===== config.mk =====
export PLATFORM = asap7
export DESIGN_NAME = result_writeback
export DESIGN_NICKNAME = d
export VERILOG_FILES = /design/src/rtl/result_writeback_pkg.sv /design/src/rtl/result_writeback.sv
export SDC_FILE = /design/constraint.sdc
export NUM_CORES = 1
export LEC_CHECK = 0
export ABC_AREA = 1
export BUFFER_PORTS_ARGS = -buffer_cell BUFx4_ASAP7_75t_R
export CAP_MARGIN = 20
export CORE_MARGIN = 1
export CORE_UTILIZATION = 58
export CORNER = BC
export DETAILED_ROUTE_END_ITERATION = 10
export GPL_ROUTABILITY_DRIVEN = 0
export MAX_ROUTING_LAYER = M5
export PLACE_DENSITY = 0.86
export SLEW_MARGIN = 20
export SYNTH_ARGS = -nofsm -noshare
export SYNTH_HDL_FRONTEND = slang
export SYNTH_SLANG_ARGS = --single-unit
export TNS_END_PERCENT = 100

===== constraint.sdc =====
# times in ps, capacitances in fF
create_clock -name clk -period 440 [get_ports clk]
set_clock_uncertainty 10 [all_clocks]
set_input_delay 22 -clock clk [delete_from_list [all_inputs] [get_ports clk]]
set_output_delay 22 -clock clk [all_outputs]
set_load 2 [all_outputs]

===== src/rtl/result_writeback_pkg.sv =====
// Shared types for the result write-back block: FSM state encoding and
// a small helper used to size the word index.
package result_writeback_pkg;

   typedef enum logic [1:0] {
      ST_IDLE  = 2'd0,
      ST_WRITE = 2'd1,
      ST_DONE  = 2'd2
   } state_e;

   // Width of an index over n items, never less than one bit.
   function automatic int idx_width(input int n);
      return (n > 1) ? $clog2(n) : 1;
   endfunction

endpackage


===== src/rtl/result_writeback.sv =====
// Result write-back: captures a packed block of DEPTH result words and
// writes them one per accepted memory request at consecutive addresses.
//
// Optional feature macro: RESULT_WRITEBACK_PTR_AUTO_EN
//   undefined : pointer reloads base_addr on every capture
//   defined   : pointer loads base_addr only on the first capture after
//               reset; later blocks continue after the last written word
//
// state    | meaning
// ---------+----------------------------------------------------------
// ST_IDLE  | waiting for a block, in_ready=1
// ST_WRITE | issuing writes, word[index] at the write pointer
// ST_DONE  | single-cycle done pulse, then back to idle
module result_writeback
   import result_writeback_pkg::*;
#(
   parameter int WIDTH  = 8,
   parameter int DEPTH  = 4,
   parameter int ADDR_W = 8
) (
   input  logic                      clk,
   input  logic                      rst,
   input  logic                      in_valid,
   input  logic [2*WIDTH*DEPTH-1:0]  in_data,
   output logic                      in_ready,
   input  logic [ADDR_W-1:0]         base_addr,
   output logic                      mem_wr_en,
   output logic [ADDR_W-1:0]         mem_wr_addr,
   output logic [2*WIDTH-1:0]        mem_wr_data,
   input  logic                      mem_wr_ready,
   output logic                      busy,
   output logic                      done
);

   localparam int WW    = 2 * WIDTH;
   localparam int IDX_W = idx_width(DEPTH);
   localparam logic [IDX_W-1:0] LAST_IDX = IDX_W'(DEPTH - 1);

   state_e             state_q, state_d;
   logic [WW-1:0]      buf_q [DEPTH];
   logic [WW-1:0]      buf_d [DEPTH];
   logic [IDX_W-1:0]   idx_q, idx_d;
   logic [ADDR_W-1:0]  ptr_q, ptr_d;
`ifdef RESULT_WRITEBACK_PTR_AUTO_EN
   logic               first_q, first_d;
`endif

   // Outputs decode straight from registered state so they stay stable
   // for as long as the memory withholds mem_wr_ready.
   always_comb begin
      in_ready    = (state_q == ST_IDLE);
      busy        = (state_q != ST_IDLE);
      mem_wr_en   = (state_q == ST_WRITE);
      done        = (state_q == ST_DONE);
      mem_wr_addr = ptr_q;
      mem_wr_data = buf_q[idx_q];
   end

   // Next-state, buffer capture, index and pointer advance.
   always_comb begin
      state_d = state_q;
      buf_d   = buf_q;
      idx_d   = idx_q;
      ptr_d   = ptr_q;
`ifdef RESULT_WRITEBACK_PTR_AUTO_EN
      first_d = first_q;
`endif
      case (state_q)
         ST_IDLE: begin
            if (in_valid) begin
               for (int k = 0; k < DEPTH; k++) begin
                  buf_d[k] = in_data[WW*k +: WW];
               end
               idx_d = '0;
`ifdef RESULT_WRITEBACK_PTR_AUTO_EN
               // Pointer already sits one past the previous block's last word.
               if (first_q) begin
                  ptr_d = base_addr;
               end
               first_d = 1'b0;
`else
               ptr_d = base_addr;
`endif
               state_d = ST_WRITE;
            end
         end
         ST_WRITE: begin
            if (mem_wr_ready) begin
               idx_d = idx_q + IDX_W'(1);
               ptr_d = ptr_q + ADDR_W'(1);
               if (idx_q == LAST_IDX) begin
                  state_d = ST_DONE;
               end
            end
         end
         ST_DONE: begin
            state_d = ST_IDLE;
         end
         default: begin
            state_d = ST_IDLE;
         end
      endcase
   end

   // State and datapath registers; reset clears everything, aborting any block.
   always_ff @(posedge clk) begin
      if (rst) begin
         state_q <= ST_IDLE;
         idx_q   <= '0;
         ptr_q   <= '0;
         for (int k = 0; k < DEPTH; k++) begin
            buf_q[k] <= '0;
         end
`ifdef RESULT_WRITEBACK_PTR_AUTO_EN
         first_q <= 1'b1;
`endif
      end else begin
         state_q <= state_d;
         idx_q   <= idx_d;
         ptr_q   <= ptr_d;
         for (int k = 0; k < DEPTH; k++) begin
            buf_q[k] <= buf_d[k];
         end
`ifdef RESULT_WRITEBACK_PTR_AUTO_EN
         first_q <= first_d;
`endif
      end
   end

endmodule


==> results.tsv, run 1 <==
metric	value	unit
dpl hpwl	816	um
worst setup margin	110	ps
PwrDens	10500	nW/um2
endpoints failing hold	0	
Synthesized Nets	479	
period utilization	75.0	%
Rel. slew slack	39.7	%
Crit Path Class	flop to primary output	
Worst Setup SP	idx_q[0]	
Starting DRT DRC Count	133	
core area	89.8	um2
CP Launch Type	flop	
total global routing overflow	0	
final wirelength	1.36	mm
Clock transition at path regs	30	ps
setup violators final	0	
number of port buffers	103	
Die W	11.6	um
Synth Register Bits	76	
IO Count	104	
most frequent cells in the layout	BUFx2, BUFx4, NAND2x1	
synth warn	1	
RR Endpoint	buf_q[8]	
first-pass GRT wire length	2.10	mm
vias	4742	
Worst R2R Start	state_q[1]	
CP endpoint	mem_wr_data[7]	
H-tree depth	3	
sequential area share after synthesis	41.9	%
TritonCTS clock tree	done	
status	complete, no violations	
Mapped Area	52.9	um2
CP required	408	ps
wire per inst	1.92	um
Sum Neg Setup Slack	0	ps
TritonCTS Buffers	9	
final worst path period need	330	ps
R2R setup slack	177	ps
vias in the first global route	4460	
R2R cell count	4	
Setup crit end kind	primary output	
Num Clock Sinks	76	
Final Net Count	707	
Starting Density	58.9	%
Async SR Flop Fraction	0	%
Clk Latency, worst-skew pair	49	ps
Synth Instances	403	
n_diodes	0	
largest net degree at the start of global routing	44	
commonest non-fill, non-tap cell in the layout	BUFx2	
post-route ant nets	0	
max-slew violations	0	
synth-to-layout area growth	44.0	%
Peak Freq	3030	MHz
post-DR vias/cell	6.72	
Netlist cell types	23	
chip height	11.6	um
die area	133	um2
Clock Tree Buf Depth	2	
# rows	35	
worst min-delay path class	input pin to flop	
Main synth FF type	DFFHQNx1	
share of layout cells above drive strength 1	54.6	%
Worst Path Max Fanout	34	
Initial DRT Pass Iterations	4	
GRT Overall Usage	15.8	%
post-cts sizing count	0	
pre-CTS WS	173	ps
root buffer selected by CTS	BUFx2	
Data arrival, critical path	298	ps
Leak	0.0471	uW
MaxCap Viol Count	0	
VDD IR-drop max	3690	uV
RSZ-0062 raised after global routing	no	
measured slew at the worst slew-check pin	193	ps
Syn Area/Cell	0.131	um2
DRC	0	
cell families after synthesis:
logic type	Yosys count	synth area share, %
buf+inv	50	6.55
flops	76	41.9
simple gates	116	20.1
xor+xnor	1	0.303
compound gates	160	31.1
flip-flops by register name (all words and copies together), names as in the netlist:
register     flops
idx_q            2
buf_q           64
mem_wr_addr      8
state_q          2
stage by stage:
| stage | instance area [um2] | hold WS [ps] | utilization, % | power [uW] | std cells |
|---|---|---|---|---|---|
| floorplan | 52.9 | 22.9 | - | 463 | 403 |
| global placement | 63.4 | 31.1 | 70.5 | 520 | 549 |
| detailed placement | 63.4 | 31.4 | 70.5 | 521 | 549 |
| CTS | 74.3 | -12.7 | 82.7 | 787 | 679 |
| global route | 76.2 | 0.719 | 84.9 | 815 | 706 |
| finish | 76.2 | 1.63 | 84.9 | 799 | 706 |
power by group:
part           internal, uW  switching [uW]
clock                   154             102
combinational           130            95.3
sequential              295            22.9
layout make-up:
cell class | instances | area [um2]
clock inverter | 1 | 0.102
multi-input combinational | 277 | 27.3
inverter | 18 | 0.889
timing repair buffer | 249 | 21.2
clock buffer | 15 | 2.51
fill | 374 | 13.6
tap | 70 | 2.04
sequential | 76 | 22.2
worst max-delay path, cell delays in order (launching register included):
cell and delay, ps:
DFFHQNx1 40, BUFx3 34, INVx1 76, AO21x1 38, AO21x1 18, NAND2x1 8
BUFx4 19
how the worst min path moves through the flow:
stage / start / end / slack, ps / depth (start not counted)
6_report: base_addr[4] / mem_wr_addr[4] / 2 / 4
5_1_grt: base_addr[4] / mem_wr_addr[4] / 0.7 / 4
4_1_cts: in_data[28] / buf_q[44] / -13 / 2
3_5_place_dp: rst / state_q[0] / 31 / 2
3_3_place_gp: rst / state_q[0] / 31 / 2
2_1_floorplan: mem_wr_ready / state_q[0] / 23 / 2
synthesized netlist by cell type, types with 3 or more instances:
master    count  share of area [%]
AOI21x1       7                1.5
NAND2x1      93                 15
NOR2x1        9                1.5
NAND2x2       3               0.83
DFFHQNx1     76                 42
INVx1        16                1.3
OA211x2      65                 14
OA21x2        5               0.96
BUFx2        27                3.7
OAI21x1       9                2.0
AO21x1       73                 12
BUFx6f        3               0.83
AND2x2        4               0.66
per-layer routing:
layer | vias to the layer above | GRT usage [%] | wire, um
M7 | - | - | 0
M6 | 0 | - | 0
M5 | 0 | 4.50 | 64
M4 | 77 | 3.36 | 132
M3 | 352 | 24.3 | 682
M2 | 2464 | 27.0 | 479
M1 | 1849 | - | -
timing repair:
item,4_1_cts,5_1_grt
endpoints found under the hold margin,76,18
setup buffers,0,0
hold buffers,114,27
No activity file was read; power rests on OpenSTA's default activity.
==> run 2: changes to the inputs <==
--- a/config.mk
+++ b/config.mk
@@ -5,16 +5,16 @@
 export SDC_FILE = /design/constraint.sdc
 export NUM_CORES = 1
 export LEC_CHECK = 0
-export ABC_AREA = 1
+export ABC_AREA = 0
 export BUFFER_PORTS_ARGS = -buffer_cell BUFx4_ASAP7_75t_R
 export CAP_MARGIN = 20
 export CORE_MARGIN = 1
-export CORE_UTILIZATION = 58
+export CORE_UTILIZATION = 55
 export CORNER = BC
 export DETAILED_ROUTE_END_ITERATION = 10
 export GPL_ROUTABILITY_DRIVEN = 0
 export MAX_ROUTING_LAYER = M5
-export PLACE_DENSITY = 0.86
+export PLACE_DENSITY = 0.82
 export SLEW_MARGIN = 20
 export SYNTH_ARGS = -nofsm -noshare
 export SYNTH_HDL_FRONTEND = slang
==> constraint.sdc (replaced) <==
# times in ps, capacitances in fF
create_clock -name clk -period 329 [get_ports clk]
set_clock_uncertainty 10 [all_clocks]
set_input_delay 16.45 -clock clk [delete_from_list [all_inputs] [get_ports clk]]
set_output_delay 16.45 -clock clk [all_outputs]
set_load 2 [all_outputs]
==> run 2 against run 1 <==
  * Worst setup slack worse by 52 ps
  * Non-clock buffer count up 5
  * Register-to-register slack worse by 120 ps
  * Critical path depth down 1
  * Utilization down 3.9 points
  * Power up 17%
  * Global-route usage down 1.1 points
  * Synthesized cell count up 8.2%
  * Synthesized area up 5.1%
  * Die area up 8.9%
  * Critical path type is now flop to flop
  * Largest power group unchanged
==> results.tsv, run 2 <==
metric	value	unit	change
Synthesized Nets	512		+6.9%
Synth Register Bits	76		unchanged
Main synth FF type	DFFHQNx1		
Top reg by flops	buf_q		
Data arrival, critical path	310	ps	+12 ps
DRC	0		unchanged
Synth area leaders	DFFHQNx1, OA211x2, AO21x1		
CP required	367	ps	-41 ps
GRT Overall Usage	14.7	%	-1.1 points
Async SR Flop Fraction	0	%	unchanged
root buffer selected by CTS	BUFx2		
CP endpoint	buf_q[40]		
core area	97.1	um2	+8.1%
die area	145	um2	+8.9%
first-pass GRT wire length	2.18	mm	+3.8%
Crit Path Class	flop to flop		
RSZ-0062 raised after global routing	no		
setup violators final	0		unchanged
Clock Tree Buf Depth	2		unchanged
Die W	12.1	um	+4.4%
Worst Path Max Fanout	35		+2.9%
Synth Instances	436		+8.2%
fillers	439		+17%
Peak Freq	3680	MHz	
R2R setup slack	57	ps	-119 ps
CP Launch Type	flop		
cell total after placement	580		+5.6%
number of port buffers	103		unchanged
wire per inst	1.87	um	-2.9%
PwrDens	11900	nW/um2	+13%
Sum Neg Setup Slack	0	ps	unchanged
final non-filler cell total	739		+4.7%
measured slew at the worst slew-check pin	105	ps	-88.3 ps
RR Endpoint	buf_q[40]		
worst min-delay path class	input pin to flop		
Leak	0.0488	uW	+3.5%
# rows	36		+2.9%
sequential area share after synthesis	39.8	%	-2.0 points
R2R cell count	5		+1
Starting DRT DRC Count	155		+17%
post-route ant nets	0		unchanged
post-DR vias/cell	6.77		+0.83%
Synth top cells by count	OA211x2, DFFHQNx1, AO21x1		
chip height	12.1	um	+4.4%
TritonCTS clock tree	done		
Num Clock Sinks	76		unchanged
Mapped Area	55.6	um2	+5.1%
Final Net Count	738		+4.4%
status	complete, no violations		
Netlist cell types	29		+26%
TritonCTS Buffers	9		unchanged
max reg flops	64		unchanged
Starting Density	57.3	%	-1.6 points
Rel. slew slack	67.3	%	+28 points
most frequent cells in the layout	BUFx2, BUFx4, OA211x2		
Clk Latency, worst-skew pair	48	ps	about the same
vias in the first global route	4605		+3.3%
Setup crit end kind	flop		
count leader, synth	OA211x2		
n_diodes	0		unchanged
period utilization	82.5	%	
Worst R2R Start	state_q[0]		
Initial DRT Pass Iterations	4		unchanged
H-tree depth	3		unchanged
final wirelength	1.38	mm	+1.6%
total global routing overflow	0		unchanged
area leader, netlist	DFFHQNx1		
post-cts sizing count	0		unchanged
share of layout cells above drive strength 1	57.9	%	+3.3 points
VDD IR-drop max	6810	uV	+84%
largest net degree at the start of global routing	68		+55%
synth warn	1		unchanged
endpoints failing hold	0		unchanged
final worst path period need	272	ps	
IO Count	104		unchanged
dpl hpwl	877	um	+7.5%
WHS	3.13	ps	+1.50 ps
Clock transition at path regs	29	ps	about the same
Worst Setup SP	state_q[0]		
vias	5005		+5.5%
MaxCap Viol Count	0		unchanged
Syn Area/Cell	0.128	um2	-2.9%
max-slew violations	0		unchanged
synth-to-layout area growth	41.3	%	
Yosys top cell area share	39.8	%	-2.0 points
commonest non-fill, non-tap cell in the layout	BUFx2		
==> run 2: changes by cell type after synthesis, moves of 6 or more <==
| cell | before | now |
|---|---|---|
| AO21x1 | 73 | 65 |
| BUFx2 | 27 | 33 |
| INVx1 | 16 | 46 |
| NAND2x1 | 93 | 50 |
| NOR2x1 | 9 | 17 |
| OA211x2 | 65 | 89 |
| OA21x2 | 5 | 12 |
| OAI21x1 | 9 | 2 |
==> run 2: through the flow <==
| step | power, uW | setup WS [ps] | cell area, um2 | util, % |
|---|---|---|---|---|
| after floorplan | 559 | 158 | 55.6 | - |
| after global placement | 621 | 73.2 | 66.1 | 68.1 |
| after detailed placement | 623 | 67.4 | 66.1 | 68.1 |
| after CTS | 921 | 64.2 | 76.9 | 79.2 |
| after global routing | 951 | 51.5 | 78.6 | 80.9 |
| final | 931 | 57.5 | 78.6 | 80.9 |
==> run 2: per-layer routing <==
metal | global-route usage (%) | wire [um] | up-vias
M2 | 25.7 | 486 | 2584
M3 | 22.1 | 692 | 358
M5 | 3.68 | 54 | 0
M6 | - | 0 | 0
M7 | - | 0 | -
M1 | - | - | 1993
M4 | 3.77 | 147 | 70
==> run 2: how the worst min path moves through the flow <==
stage	start	to	slack (ps)	cells past startpoint
6_report	base_addr[0]	mem_wr_addr[0]	3	3
5_1_grt	mem_wr_ready	idx_q[0]	1	4
4_1_cts	in_data[60]	buf_q[12]	-18	2
3_5_place_dp	rst	state_q[0]	22	2
3_3_place_gp	rst	state_q[0]	22	2
2_1_floorplan	rst	state_q[0]	1	1
==> run 2: final cells by class <==
type                       count  area, um2  area share (%)
inverter                      47       2.07            2.63
timing repair buffer         254       21.8            27.7
clock buffer                  13       1.84            2.34
multi-input combinational    274       28.4            36.1
tap                           72       2.10            2.67
clock inverter                 3      0.248           0.315
sequential                    76       22.2            28.2
==> run 2: kinds of logic (layout without fill, tap and decap cells) <==
family / count (synthesis) / count (layout) / share of synthesized area [%]
AOI/OAI and AO/OA: 179 / 179 / 35.1
and+or+nand+nor: 95 / 95 / 15.8
buffers and inverters: 86 / 317 / 9.20
DFF: 76 / 76 / 39.8
==> run 2: what timing repair did <==
| action | in CTS | in global routing |
|---|---|---|
| hold buffers | 120 | 23 |
| hold endpoints to repair | 75 | 15 |
| setup buffers | 0 | 0 |
==> run 2: where the power goes <==
group | internal (uW) | switching (uW) | total, uW | leakage (uW)
logic | 149 | 96.8 | 246 | 0.0348
clock network | 148 | 133 | 281 | 0.00176
registers | 383 | 22.6 | 405 | 0.0123
==> run 2: worst max-delay path, stage by stage, from the launching register on <==
cell and delay (ps):
DFFHQNx1 69, AND2x4 40, NAND2x2 58, BUFx3 38
NAND2x1 10, OA211x2 27
==> run 3: changes to the inputs <==
--- a/config.mk
+++ b/config.mk
@@ -9,12 +9,12 @@
 export BUFFER_PORTS_ARGS = -buffer_cell BUFx4_ASAP7_75t_R
 export CAP_MARGIN = 20
 export CORE_MARGIN = 1
-export CORE_UTILIZATION = 55
+export CORE_UTILIZATION = 49
 export CORNER = BC
 export DETAILED_ROUTE_END_ITERATION = 10
 export GPL_ROUTABILITY_DRIVEN = 0
 export MAX_ROUTING_LAYER = M5
-export PLACE_DENSITY = 0.82
+export PLACE_DENSITY = 0.78
 export SLEW_MARGIN = 20
 export SYNTH_ARGS = -nofsm -noshare
 export SYNTH_HDL_FRONTEND = slang
==> constraint.sdc (replaced) <==
# times in ps, capacitances in fF
create_clock -name clk -period 240 [get_ports clk]
set_clock_uncertainty 10 [all_clocks]
set_input_delay 12 -clock clk [delete_from_list [all_inputs] [get_ports clk]]
set_output_delay 12 -clock clk [all_outputs]
set_load 2 [all_outputs]
==> run 3 against run 2 <==
  * Die area up 10%
  * Routed wire length grew 6.3%
  * Cell count increased by 8.8%
  * Register-to-register slack worse by 24 ps
  * Sequential cell count unchanged
  * Power increased by 29%
  * Clock-buffer cell count up 3
  * Critical path type is now flop to primary output
  * Largest cell class unchanged
==> results.tsv, run 3 (synthesized netlist as in run 2, its figures left out) <==
metric	value	unit	change
MaxCap Viol Count	0		unchanged
Setup crit end kind	primary output		
dpl hpwl	902	um	+2.9%
VDD IR-drop max	6780	uV	-0.42%
endpoints failing hold	0		unchanged
CP max-delay cell	OA211x2		
n_diodes	0		unchanged
GRT Overall Usage	13.4	%	-1.3 points
family with the most delay on the worst path	compound AO/OA/AOI/OAI gates		
Leak	0.0511	uW	+4.7%
combinational share of power	30.2	%	+3.8 points
Num Clock Sinks	76		unchanged
Crit Path Class	flop to primary output		
measured slew at the worst slew-check pin	84.6	ps	-19.9 ps
critical path, cell by cell	INVx1, OA211x2, AO21x1, BUFx4		
TritonCTS clock tree	done		
max-slew violations	0		unchanged
vias in the first global route	4789		+4.0%
R2R cell count	6		+1
largest net degree at the start of global routing	66		-2.9%
IO Count	104		unchanged
final worst path period need	228	ps	
Hold Crit Start	in_data[18]		
P_sw	335	uW	+33%
clock share of power	24.0	%	-6.1 points
WHS	2.70	ps	-0.433 ps
Worst Path Buf+Inv	2		+1
worst min-delay path class	input pin to flop		
chip height	12.7	um	+5.0%
Starting DRT DRC Count	171		+10%
RSZ-0062 raised after global routing	no		
Rel. slew slack	73.6	%	+6.2 points
Slowest Stage Delay on Critical Path	45	ps	-24 ps
max reg flops	64		unchanged
setup violators final	0		unchanged
Sum Neg Setup Slack	0	ps	unchanged
Die W	12.7	um	+5.0%
CP Launch Type	flop		
Top reg by flops	buf_q		
post-DR vias/cell	6.59		-2.8%
status	complete, no violations		
Data arrival, critical path	206	ps	-104 ps
most frequent cells in the layout	BUFx2, BUFx4, OA211x2		
Clk Latency, worst-skew pair	47	ps	-2 ps
commonest non-fill, non-tap cell in the layout	BUFx2		
die area	160	um2	+10%
number of port buffers	103		unchanged
first-pass GRT wire length	2.20	mm	+1.2%
share of layout cells above drive strength 1	61.3	%	+3.4 points
# rows	39		+8.3%
core area	111	um2	+15%
hold depth	4		+1
wire per inst	1.83	um	-2.3%
Register Area	22.2	um2	unchanged
Worst Path Max Fanout	17		-51%
RR Endpoint	buf_q[33]		
Clock Tree Buf Depth	2		unchanged
TritonCTS Buffers	9		unchanged
synth-to-layout area growth	48.3	%	
Initial DRT Pass Iterations	4		unchanged
H-tree depth	3		unchanged
PwrDens	14600	nW/um2	+23%
Peak Freq	4390	MHz	
Starting Density	49.9	%	-7.4 points
WHS Endpoint	buf_q[34]		
DRC	0		unchanged
period utilization	94.8	%	
Worst R2R Start	state_q[0]		
R2R setup slack	34	ps	-24 ps
Clock transition at path regs	25	ps	-4 ps
root buffer selected by CTS	BUFx2		
final wirelength	1.47	mm	+6.3%
design internal power	868	uW	+28%
Switching Share	27.8	%	+0.79 points
fillers	509		+16%
vias	5295		+5.8%
share of power burned in registers	45.8	%	+2.3 points
total global routing overflow	0		unchanged
CP required	218	ps	-149 ps
post-route ant nets	0		unchanged
Final Net Count	797		+8.0%
multi-input logic area	28.4	um2	unchanged
[run 3: changes by cell type in the layout (fill, tap and decap cells not counted), sizes merged]
| cell | delta |
|---|---|
| BUF | +62 |
| INV | -3 |
[run 3: worst reg2reg max path, delay by kind of cell (launching register included)]
family	cells	stage delay, ps
and+or+nand+nor	3	75
buffers and inverters	2	45
DFF	1	47
AOI/OAI and AO/OA	1	21
[run 3: metal layers]
| layer | GRT usage, % | vias up | wire length, um |
|---|---|---|---|
| M2 | 23.1 | 2774 | 528 |
| M7 | - | - | 0 |
| M5 | 3.80 | 0 | 55 |
| M3 | 20.6 | 347 | 747 |
| M4 | 2.94 | 63 | 137 |
| M6 | - | 0 | 0 |
| M1 | - | 2111 | - |
[run 3: layout make-up]
class | count | area share, %
clock buffers | 16 | 1.77
flip-flops and latches | 76 | 26.9
repair buffers | 313 | 31.7
multi-input cells | 274 | 34.4
inverters | 47 | 2.51
well taps | 78 | 2.76
[run 3: power groups by stage]
stage,Clock (uW),Combinational [uW],Sequential [uW]
floorplan,0,201,565
global placement,0,282,570
detailed placement,0,286,570
CTS,286,333,551
global route,304,377,553
finish,289,363,551
[run 3: through the flow]
step           std cells  cell area (um2)  power [uW]  util, %  setup WS [ps]
5_1_grt              804             82.5        1230     74.0           2.70
3_3_place_gp         588             66.4         852     59.6           47.2
2_1_floorplan        436             55.6         766        -           68.8
4_1_cts              729             77.1        1170     69.1           13.3
6_report             804             82.5        1200     74.0           12.5
3_5_place_dp         588             66.4         855     59.6           42.2
[run 3: worst max-delay path by stage]
stage / start / depth (start not counted) / end
finish: idx_q[1] / 4 / mem_wr_data[8]
global route: idx_q[1] / 4 / mem_wr_data[8]
CTS: idx_q[1] / 4 / mem_wr_data[8]
detailed placement: state_q[0] / 4 / mem_wr_addr[0]
global placement: state_q[0] / 4 / mem_wr_addr[0]
floorplan: mem_wr_addr[0] / 4 / mem_wr_addr[6]
[run 3: repair_timing]
action	in CTS	in global routing
endpoints found under the setup margin	7	0
resized for setup	0	0
setup buffers	3	0
hold buffers	122	75
hold endpoints to repair	72	63
